File: config.mk
export PLATFORM = asap7
export DESIGN_NAME = lcd_mem_arb_flat
export DESIGN_NICKNAME = d
export VERILOG_FILES = /design/src/rtl/lcd_mem_arb_if.sv /design/src/rtl/lcd_mem_arb.sv /design/src/flat_wrapper.sv
export SDC_FILE = /design/constraint.sdc
export NUM_CORES = 1
export LEC_CHECK = 0
export BUFFER_PORTS_ARGS = -buffer_cell BUFx2_ASAP7_75t_R
export CORE_AREA = 2.5 2.5 8.9 15.3
export CORNER = TC
export CTS_BUF_LIST = BUFx8_ASAP7_75t_R
export CTS_CLUSTER_SIZE = 8
export DETAILED_ROUTE_END_ITERATION = 10
export DIE_AREA = 0 0 11.4 17.8
export HOLD_SLACK_MARGIN = 8.0
export PLACE_DENSITY_LB_ADDON = 0.1
export SLEW_MARGIN = 20
export SYNTH_ARGS = -nofsm -noshare
export SYNTH_HDL_FRONTEND = slang
export SYNTH_SLANG_ARGS = --single-unit
File: constraint.sdc
# times in ps, capacitances in fF
create_clock -name mck -period 240 [get_ports mck]
set_clock_uncertainty 10 [all_clocks]
set_input_delay 24 -clock mck [delete_from_list [all_inputs] [get_ports mck]]
set_output_delay 24 -clock mck [all_outputs]
set_load 0.5 [all_outputs]
File: src/rtl/lcd_mem_arb_if.sv
// Memory-bus bundle between the Z80 path, the LCD fetch engine and the memory pins.
interface lcd_mem_arb_if;
  logic [21:0] cpu_ma;
  logic        cpu_mrq_n;
  logic        cpu_rd_n;
  logic        lcd_req;
  logic [21:0] lcd_addr;
  logic [7:0]  mem_di;
  logic [21:0] mem_a;
  logic        mem_oe_n;
  logic        mem_we_n;
  logic [7:0]  lcd_data;
  logic        lcd_dv;
  logic        cpu_hold;
  logic        lcd_own;

  // Requesters and memory model side.
  modport master (
    output cpu_ma, cpu_mrq_n, cpu_rd_n, lcd_req, lcd_addr, mem_di,
    input  mem_a, mem_oe_n, mem_we_n, lcd_data, lcd_dv, cpu_hold, lcd_own
  );

  // Arbiter side.
  modport slave (
    input  cpu_ma, cpu_mrq_n, cpu_rd_n, lcd_req, lcd_addr, mem_di,
    output mem_a, mem_oe_n, mem_we_n, lcd_data, lcd_dv, cpu_hold, lcd_own
  );
endinterface

File: src/rtl/lcd_mem_arb.sv
// Memory bus arbiter: the Z80 owns the bus by default, LCD screen fetches are slotted into
// MREQ-idle gaps, and a starving LCD request stalls the Z80 clock to force one fetch through.
module lcd_mem_arb #(
  parameter int unsigned RD_CYC     = 2,
  parameter int unsigned STARVE_MAX = 48,
  parameter int unsigned CNT_W      = 6
) (
  input logic          mck,
  input logic          rin,
  lcd_mem_arb_if.slave bus
);

  typedef enum logic [1:0] {StIdle, StLcdRd, StHoldWait, StHoldRd} state_e;

  localparam logic [3:0]       PhaseLoad = 4'(RD_CYC - 1);
  localparam logic [CNT_W-1:0] StarveMax = CNT_W'(STARVE_MAX);

  state_e           state_q, state_d;
  logic [3:0]       phase_q, phase_d;
  logic [CNT_W-1:0] starve_q, starve_d;
  logic [21:0]      lcd_addr_q, lcd_addr_d;
  logic [7:0]       lcd_data_q, lcd_data_d;
  logic             lcd_dv_q, lcd_dv_d;
  logic             cpu_hold_q, cpu_hold_d;
  logic             lcd_own_q, lcd_own_d;

  // Next-state: arbitration FSM, read phase counter and starvation counter.
  always_comb begin
    state_d    = state_q;
    phase_d    = phase_q;
    starve_d   = starve_q;
    lcd_addr_d = lcd_addr_q;
    lcd_data_d = lcd_data_q;
    lcd_dv_d   = 1'b0;
    cpu_hold_d = cpu_hold_q;
    lcd_own_d  = lcd_own_q;

    unique case (state_q)
      StIdle: begin
        if (bus.lcd_req && (starve_q != StarveMax)) begin
          starve_d = starve_q + 1'b1;
        end
        // Gated by lcd_req so a cancelled forced fetch does not re-trigger the hold.
        if (bus.lcd_req && (starve_q == StarveMax)) begin
          state_d    = StHoldWait;
          cpu_hold_d = 1'b1;
        end else if (bus.lcd_req && bus.cpu_mrq_n) begin
          state_d    = StLcdRd;
          lcd_addr_d = bus.lcd_addr;
          lcd_own_d  = 1'b1;
          phase_d    = PhaseLoad;
        end
      end

      StLcdRd: begin
        if (!bus.cpu_mrq_n) begin
          // CPU wins; request stays pending and the counter keeps its value.
          state_d   = StIdle;
          lcd_own_d = 1'b0;
        end else if (phase_q == '0) begin
          lcd_data_d = bus.mem_di;
          lcd_dv_d   = bus.lcd_req;
          lcd_own_d  = 1'b0;
          starve_d   = '0;
          state_d    = StIdle;
        end else begin
          phase_d = phase_q - 1'b1;
        end
      end

      StHoldWait: begin
        if (!bus.lcd_req) begin
          state_d    = StIdle;
          cpu_hold_d = 1'b0;
        end else if (bus.cpu_mrq_n) begin
          state_d    = StHoldRd;
          lcd_addr_d = bus.lcd_addr;
          lcd_own_d  = 1'b1;
          phase_d    = PhaseLoad;
        end
      end

      StHoldRd: begin
        // Z80 clock is stopped here, so MREQ is not allowed to abort.
        if (phase_q == '0) begin
          lcd_data_d = bus.mem_di;
          lcd_dv_d   = bus.lcd_req;
          lcd_own_d  = 1'b0;
          cpu_hold_d = 1'b0;
          starve_d   = '0;
          state_d    = StIdle;
        end else begin
          phase_d = phase_q - 1'b1;
        end
      end

      default: state_d = StIdle;
    endcase
  end

  // State and registered outputs, synchronous active-high reset.
  always_ff @(posedge mck) begin
    if (rin) begin
      state_q    <= StIdle;
      phase_q    <= '0;
      starve_q   <= '0;
      lcd_addr_q <= '0;
      lcd_data_q <= 8'h00;
      lcd_dv_q   <= 1'b0;
      cpu_hold_q <= 1'b0;
      lcd_own_q  <= 1'b0;
    end else begin
      state_q    <= state_d;
      phase_q    <= phase_d;
      starve_q   <= starve_d;
      lcd_addr_q <= lcd_addr_d;
      lcd_data_q <= lcd_data_d;
      lcd_dv_q   <= lcd_dv_d;
      cpu_hold_q <= cpu_hold_d;
      lcd_own_q  <= lcd_own_d;
    end
  end

  // Bus mux: CPU strobes pass straight through unless the LCD owns the bus.
  always_comb begin
    if (lcd_own_q) begin
      bus.mem_a    = lcd_addr_q;
      bus.mem_oe_n = 1'b0;
      bus.mem_we_n = 1'b1;
    end else begin
      bus.mem_a    = bus.cpu_ma;
      bus.mem_oe_n = bus.cpu_mrq_n | bus.cpu_rd_n;
      bus.mem_we_n = bus.cpu_mrq_n | ~bus.cpu_rd_n;
    end
  end

  assign bus.lcd_data = lcd_data_q;
  assign bus.lcd_dv   = lcd_dv_q;
  assign bus.cpu_hold = cpu_hold_q;
  assign bus.lcd_own  = lcd_own_q;

endmodule

File: src/flat_wrapper.sv
// flat-port wrapper written by rule: the top's interface ports become plain ports
module lcd_mem_arb_flat 
#(
  parameter int unsigned RD_CYC     = 2,
  parameter int unsigned STARVE_MAX = 48,
  parameter int unsigned CNT_W      = 6
)
  (mck, rin, bus_cpu_ma, bus_cpu_mrq_n, bus_cpu_rd_n, bus_lcd_req, bus_lcd_addr, bus_mem_di, bus_mem_a, bus_mem_oe_n, bus_mem_we_n, bus_lcd_data, bus_lcd_dv, bus_cpu_hold, bus_lcd_own);
  lcd_mem_arb_if bus_i ();
  input logic mck;
  input logic rin;
  input wire logic [$bits(bus_i.cpu_ma)-1:0] bus_cpu_ma;
  input wire logic [$bits(bus_i.cpu_mrq_n)-1:0] bus_cpu_mrq_n;
  input wire logic [$bits(bus_i.cpu_rd_n)-1:0] bus_cpu_rd_n;
  input wire logic [$bits(bus_i.lcd_req)-1:0] bus_lcd_req;
  input wire logic [$bits(bus_i.lcd_addr)-1:0] bus_lcd_addr;
  input wire logic [$bits(bus_i.mem_di)-1:0] bus_mem_di;
  output wire logic [$bits(bus_i.mem_a)-1:0] bus_mem_a;
  output wire logic [$bits(bus_i.mem_oe_n)-1:0] bus_mem_oe_n;
  output wire logic [$bits(bus_i.mem_we_n)-1:0] bus_mem_we_n;
  output wire logic [$bits(bus_i.lcd_data)-1:0] bus_lcd_data;
  output wire logic [$bits(bus_i.lcd_dv)-1:0] bus_lcd_dv;
  output wire logic [$bits(bus_i.cpu_hold)-1:0] bus_cpu_hold;
  output wire logic [$bits(bus_i.lcd_own)-1:0] bus_lcd_own;
  assign bus_i.cpu_ma = bus_cpu_ma;
  assign bus_i.cpu_mrq_n = bus_cpu_mrq_n;
  assign bus_i.cpu_rd_n = bus_cpu_rd_n;
  assign bus_i.lcd_req = bus_lcd_req;
  assign bus_i.lcd_addr = bus_lcd_addr;
  assign bus_i.mem_di = bus_mem_di;
  assign bus_mem_a = bus_i.mem_a;
  assign bus_mem_oe_n = bus_i.mem_oe_n;
  assign bus_mem_we_n = bus_i.mem_we_n;
  assign bus_lcd_data = bus_i.lcd_data;
  assign bus_lcd_dv = bus_i.lcd_dv;
  assign bus_cpu_hold = bus_i.cpu_hold;
  assign bus_lcd_own = bus_i.lcd_own;
  lcd_mem_arb #(.RD_CYC(RD_CYC), .STARVE_MAX(STARVE_MAX), .CNT_W(CNT_W)) u_core (.mck(mck), .rin(rin), .bus(bus_i));
endmodule
# Yosys cells after proc, flatten, opt, wreduce, memory -nomap -nowiden
# Cells that the tools add are included.
totals:
  register_bits: 45
  inputBits: 57
  output_inout_bits: 35
  elab_cells: 88
op_classes:
  add_sub_neg: 2
  eq_ne: 16
  mux: 43
  bitwise: 3
  reduce_logical: 16
op_table:
  columns: ["cell", "count"]
  rows:
  - ["2-to-1 mux 22 bit", 5]
  - ["one-hot mux 22 bit (2 select lines)", 1]
  - ["2-to-1 mux 4 bit", 6]
  - ["2-to-1 mux 6 bit", 3]
  - ["one-hot mux 6 bit (3 select lines)", 1]
  - ["2-to-1 mux 8 bit", 2]
  - ["one-hot mux 4 bit (4 select lines)", 1]
  - ["one-hot mux 8 bit (2 select lines)", 1]
  - ["2-to-1 mux 1 bit", 13]
  - ["2-to-1 mux 2 bit", 6]
  - ["!= test 2 bit (second input constant)", 5]
  - ["AND reduction 5 bit", 2]
  - ["!= test 2 x 1 -> 1 bit (second input constant)", 4]
  - ["one-hot mux 2 bit (4 select lines)", 1]
  - ["AND reduction 4 bit", 2]
  - ["adder 6 x 1 -> 6 bit (second input constant)", 1]
  - ["== test 6 bit (second input constant)", 1]
  - ["!= test 6 bit (second input constant)", 1]
  - ["nonzero test 3 bit", 2]
  - ["== test 2 bit (second input constant)", 2]
  - ["zero test 4 bit", 1]
  - ["one-hot mux 1 bit (4 select lines)", 1]
  - ["AND reduction 2 bit", 2]
  - ["nonzero test 2 bit", 2]
  - ["other kinds (11)", 14]

# Logic depth before layout (Yosys ltp)
# Gate-level depths: netlist of the first run.
depth:
  word_depth: 4
  mapped_depth: 7
  mapped_depth_nobuf: 4

# Worst setup path after synthesis of the first run
# No wires, ideal clock.
synth_timing:
  kind: "register to register"
  startpoint: "reg u_core.phase_q[0]"
  endpoint: "reg u_core.starve_q[5]"
  setup_time_ps: 21.5
  arrival_ps: 237.5
  t_required_ps: 208.5
  path_slack_ps: -29.0
  stages_incl_launch_ff: 8
  n_path_buf: 3
  path_cell_list: "DFFHQNx1 > AND4x1 > BUFx6f > OA211x2 > BUFx6f > BUFx12f > OR3x1 > AOI21x1"
synth_via:
  elab_chain_cells: 4
synth_rtl:
  columns: ["element", "line_no", "source"]
  rows:
  - ["from (decl)", "lcd_mem_arb.sv:19", "logic [3:0] phase_q, phase_d;"]
  - ["from (signal assigned)", "lcd_mem_arb.sv:114", "phase_q <= phase_d;"]
  - ["zero test 4 bit (*)", "lcd_mem_arb.sv:60, lcd_mem_arb.sv:85", null]
  - ["2-to-1 mux 6 bit (*)", null, null]
  - ["2-to-1 mux 6 bit", null, null]
  - ["one-hot mux 6 bit (3 select lines) (*)", null, null]
  - ["to (signal assigned)", "lcd_mem_arb.sv:115", "starve_q <= starve_d;"]
  - ["to (decl)", "lcd_mem_arb.sv:20", "logic [CNT_W-1:0] starve_q, starve_d;"]
# Every way passes the cells marked *; elsewhere a longest branch is shown, timed or not. The select of a mux whose other input is x is not followed.
# A chain may end at the register's enable or synchronous reset.

# Final worst setup path of the first run
layout_timing:
  startpoint: "reg u_core.lcd_own_q (netlist: u_core.bus.lcd_own)"
  endpoint: "out bus_mem_a[15]"
layout_via:
  elab_chain_cells: 1
layout_rtl:
  columns: ["element", "line_no", "source"]
  rows:
  - ["from (decl)", "lcd_mem_arb.sv:25", "logic lcd_own_q, lcd_own_d;"]
  - ["from (signal assigned)", "lcd_mem_arb.sv:120", "lcd_own_q <= lcd_own_d;"]
  - ["2-to-1 mux 22 bit", "lcd_mem_arb.sv:126", "if (lcd_own_q) begin"]
  - ["to (decl)", "flat_wrapper.sv:18", "output wire logic [$bits(bus_i.mem_a)-1:0] bus_mem_a;"]
# No other way between the ends.

==> flow_metrics.tcl, run 1 <==
set metrics [dict create \
    grt_use_m2_pct 10.1 \
    h-tree-depth 2 \
    worstSetupStartpoint "u_core.bus.lcd_own" \
    n_antenna_cell 0 \
    drv_cap 0 \
    fp-row-count 46 \
    syn_nets 344 \
    tns_ps -56.2 \
    status "complete, but fails checks" \
    power.total_mw 0.566 \
    p_per_area_nw_per_um2 11000 \
    r2r_end "u_core.lcd_addr_q[3]" \
    yosysMostFrequentCell "DFFHQNx1" \
    hp-class "in2reg" \
    rr_worst_depth 4 \
    die_x_um 11.4 \
    utilization_pct 65.4 \
    fin_crit_ps 244 \
    vdd_ir_drop_max_mv 3.76 \
    placed_cells 473 \
    grt_use_m3_pct 12.7 \
    final_nets 477 \
    violations "negative setup slack" \
    synth_common_cells "45 x DFFHQNx1, 32 x INVx1, 32 x NOR2x1, 32 x OA211x2, 27 x AO21x1" \
    path_clk_slew_ps 17 \
    hold_violations 0 \
    finalSetupViolCount 23 \
    grt_use_m4_pct 2.56 \
    grt_pass1_wl_um 1560 \
    yosys_most_used_dff "DFFHQNx1" \
    final_area_sq_um 51.3 \
    drt_pass1_iterations 2 \
    start_util_pct 47.4 \
    worstSetupPathType "reg2out" \
    required_ps 206 \
    r2r_slack_ps 3 \
    clock_latency_ps 48 \
    multiInputGateArea_sq_um 20.0 \
    power.leakage_nw 48.3 \
    final_layout_size_suffix_gt1_share_pct 51.1 \
    placed_cell_area_sq_um 47.0 \
    syn_area_per_cell_sq_um 0.130 \
    min_period_over_period_pct 102 \
    num_io_pins 92 \
    endpoint_kind "primary output" \
    seq_area_frac_synth_pct 35.3 \
    critPathCapture "bus_mem_a[15]" \
    root_buffer "BUFx8" \
    critPathLaunchType "register" \
    ant_nets 0 \
    grt_pass1_vias 3037 \
    clock_path_buffers 2 \
    synth_cells 287 \
    path_max_fanout 11 \
    worstMarginPinSlew_ps 52.0 \
    rsz0062_at_grt "yes" \
    slew_headroom_pct 83.8 \
    synth_cell_types 36 \
    cts_tree "built" \
    r2r_start "u_core.starve_q[0]" \
    grt_use_total_pct 5.90 \
    final_cells 513 \
    whs_ps 11.1 \
    yosys_register_bits 45 \
    io_buffer_count 91 \
    synth_top_cell_by_area "DFFHQNx1" \
    cts_num_sinks 45 \
    drc_errors 0 \
    core_area_sq_um 78.5 \
    wirelength_um 992 \
    yosys_warnings 1 \
    worst_slack_ps -3.97 \
    synthArstFlopShare_pct 0 \
    avgRoutedWirePerCell_um 1.93 \
    pre_cts_slack_ps 1.77 \
    synthToLayoutAreaGrowth_pct 37.9 \
    top_usage_layer "M3" \
    die_area_sq_um 203 \
    hpwl_um 768 \
    numCtsBuffers 5 \
    arrival_ps 210 \
    synth.area.top_cells "DFFHQNx1 35%, OA211x2 10%, NOR2x1 7.5%" \
    fmax_mhz 4100 \
    vias_per_cell 6.03 \
    fillers 441 \
    num_vias 3093 \
    final_max_slew_viol_count 0 \
    drt_iter0_drc 58 \
    syn_area_sq_um 37.2 \
    grt_max_degree 24 \
    netlist.area_leader.share_pct 35.3 \
    gp_congestion 0.520 \
    grt_overflow 0 \
    die_y_um 17.8 \
    seq_area_sq_um 13.1 \
]
[worst min-delay path by stage]
stage	start	end	cells after the start
CTS	rin	u_core.starve_q[5]	3
global route	bus_lcd_req	u_core.bus.lcd_dv	3
finish	bus_lcd_req	u_core.bus.lcd_dv	3
global placement	bus_lcd_req	u_core.bus.lcd_dv	2
floorplan	bus_lcd_addr[0]	u_core.lcd_addr_q[0]	1
detailed placement	bus_lcd_req	u_core.bus.lcd_dv	2
[state kept, by name, summed over array words and instances (netlist names)]
register,cells
u_core.lcd_addr_q,22
u_core.bus.lcd_dv,1
u_core.bus.cpu_hold,1
u_core.bus.lcd_own,1
u_core.state_q,2
u_core.phase_q,4
u_core.bus.lcd_data,8
u_core.starve_q,6
[routing by layer]
| metal | up-vias | share of wire [%] | wire length, um |
|---|---|---|---|
| M4 | 59 | 8.1 | 80 |
| M7 | - | 0 | 0 |
| M2 | 1612 | 33 | 326 |
| M6 | 0 | 0 | 0 |
| M5 | 0 | 7.9 | 78 |
| M1 | 1273 | - | - |
| M3 | 149 | 51 | 507 |
[kinds of logic (layout without fill, tap and decap cells)]
logic type             after synthesis  after routing  synth area share [%]
buffers and inverters               58            192                  10.9
DFF                                 45             45                  35.3
AOI/OAI and AO/OA                  111            111                  35.0
and+or+nand+nor                     73             73                  18.8
[timing repair]
item / 4_1_cts / 5_1_grt
hold endpoints to repair: 23 / 0
pin swaps: 0 / 1
cloned: 3 / 0
hold buffers: 23 / 0
setup buffers: 4 / 2
endpoints found under the setup margin: 23 / 55
gates resized for setup: 9 / 0
[layout by cell type (no fill, tap or decap), drive strengths merged, types with 7 or more instances in the layout]
cell    count
NAND2      12
AND4        7
BUF       158
DFFHQN     45
OA21        8
AO21       27
OA211      32
INV        34
OAI21      24
NOR2       33
[critical path, cell delays in order (launching register included)]
cell and delay, ps:
DFFHQNx2 62, BUFx3 24, BUFx12f 21, NOR2x1 13, AO21x1 23, BUFx2 19
[where the power goes]
| part | internal, mW | total [mW] | switching [mW] |
|---|---|---|---|
| Clock | 0.0865 | 0.159 | 0.0721 |
| Combinational | 0.0855 | 0.154 | 0.0681 |
| Sequential | 0.242 | 0.253 | 0.0113 |
| Total | 0.414 | 0.566 | 0.152 |
[layout make-up]
| class | count | share of cell area [%] |
|---|---|---|
| multi-input cells | 184 | 39.0 |
| flip-flops and latches | 45 | 25.6 |
| repair buffers | 152 | 25.2 |
| well taps | 92 | 5.23 |
| inverters | 32 | 2.73 |
| clock buffers | 6 | 2.05 |
| clock inverters | 2 | 0.170 |
No activity file was read; power rests on OpenSTA's default activity.
==> run 2: changes to the inputs <==
==> constraint.sdc (replaced) <==
# times in ps, capacitances in fF
create_clock -name mck -period 240 [get_ports mck]
set_clock_uncertainty 10 [all_clocks]
set_input_delay 12 -clock mck [delete_from_list [all_inputs] [get_ports mck]]
set_output_delay 12 -clock mck [all_outputs]
set_load 0.5 [all_outputs]
==> run 2 against run 1 <==
Against the previous run:
- the run now ends clean
- cell count rose by 5.1%
- routed wire length fell by 1.4%
- via count rose by 3.6%
- final area rose by 2.7%
- critical path depth fell by 1
- worst hold slack improved by 2.6 ps
- power rose by 0.50%
- largest power group unchanged
==> flow_metrics.tcl, run 2 (synthesis gave the netlist of run 1 again) <==
set metrics [dict create \
    power.total_mw 0.568 \
    cts_num_sinks 45 \
    start_util_pct 47.4 \
    worst_path_max_delay_cell "DFFHQNx1" \
    layout_commonest_cell "BUFx2" \
    core_area_sq_um 78.5 \
    drt_pass1_iterations 4 \
    final_area_sq_um 52.7 \
    die_x_um 11.4 \
    final_layout_size_suffix_gt1_share_pct 54.4 \
    root_buffer "BUFx8" \
    drv_cap 0 \
    fin_crit_ps 236 \
    required_ps 267 \
    worstMarginPinSlew_ps 50.9 \
    status "finished clean" \
    num_vias 3203 \
    grt_pass1_vias 3150 \
    grt_pass1_wl_um 1540 \
    final_cells 539 \
    vdd_ir_drop_max_mv 3.77 \
    final_max_slew_viol_count 0 \
    finalSetupViolCount 0 \
    utilization_pct 67.2 \
    arrival_ps 263 \
    final_nets 503 \
    tns_ps 0 \
    critPathLaunchType "register" \
    mostFrequentLayoutCells "146 x BUFx2, 44 x DFFHQNx1, 32 x INVx1, 32 x NOR2x1, 32 x OA211x2" \
    die_y_um 17.8 \
    numCtsBuffers 5 \
    path_clk_slew_ps 17 \
    die_area_sq_um 203 \
    worstSetupPathType "reg2reg" \
    grt_use_total_pct 5.75 \
    critPathBufInv 0 \
    n_antenna_cell 0 \
    top_usage_layer "M3" \
    placed_cell_area_sq_um 47.0 \
    hpwl_um 772 \
    pre_cts_slack_ps 2.89 \
    cts_tree "built" \
    whs_ps 13.7 \
    avgRoutedWirePerCell_um 1.81 \
    ant_nets 0 \
    top_register "u_core.lcd_addr_q" \
    critPathMaxStageDelay_ps 63 \
    rsz0062_at_grt "yes" \
    grt_use_m4_pct 2.23 \
    grt_use_m2_pct 10.2 \
    grt_overflow 0 \
    largest_reg_flops 22 \
    crit_family "simple AND/OR/NAND/NOR gates" \
    gp_congestion 0.521 \
    placed_cells 473 \
    slew_headroom_pct 84.1 \
    hold_violations 0 \
    h-tree-depth 2 \
    clock_path_buffers 2 \
    fmax_mhz 4240 \
    num_io_pins 92 \
    worst_slack_ps 4.08 \
    drt_iter0_drc 41 \
    grt_use_m3_pct 12.6 \
    vias_per_cell 5.94 \
    wirelength_um 978 \
    min_period_over_period_pct 98.3 \
    path_max_fanout 23 \
    clock_latency_ps 48 \
    io_buffer_count 91 \
    grt_max_degree 47 \
    fp-row-count 46 \
    fillers 477 \
    synthToLayoutAreaGrowth_pct 41.7 \
    crit_chain "AND4x2 > AO31x2 > OR2x6 > OA211x2" \
    power.leakage_nw 48.3 \
    p_per_area_nw_per_um2 10800 \
    drc_errors 0 \
    hp-class "in2reg" \
    endpoint_kind "register" \
]
run 2: worst paths after layout:
check	start	end	slack (ps)	depth (start not counted)
setup / recovery	u_core.starve_q[2]	u_core.lcd_addr_q[1]	4	4
hold / removal	rin	u_core.starve_q[5]	14	4
setup reg to reg	u_core.starve_q[2]	u_core.lcd_addr_q[1]	4	4
hold reg to reg	u_core.phase_q[3]	u_core.phase_q[3]	59	2
run 2: area by class of cell:
type	instances	area (sq um)	share of cell area, %
tap	92	2.68	5.09
multi-input combinational	184	20.0	38.0
clock inverter	2	0.117	0.221
clock buffer	6	1.05	1.99
sequential	45	13.1	24.9
timing repair buffer	178	14.3	27.1
inverter	32	1.41	2.68
run 2: what timing repair did:
item,4_1_cts,5_1_grt
hold buffers,55,0
setup endpoints to repair,23,43
pin swaps,0,7
gates cloned,0,1
setup buffers,0,2
resized for setup,2,2
hold endpoints to repair,36,0
run 2: tightest hold or removal path, stage by stage:
cell and delay [ps]:
BUFx2 13, BUFx2 17, BUFx3 28, AOI21x1 12
run 2: where the power goes:
part,switching [mW],internal [mW],leakage (nW)
registers,0.0115,0.242,10.1
logic,0.0680,0.0861,36.7
clock network,0.0732,0.0874,1.53
total,0.153,0.416,48.3
run 2: per-layer routing:
metal  wire, um  vias up
M7            0        -
M2          326     1645
M3          506      167
M1            -     1325
M4           76       64
M6            0        0
M5           68        2
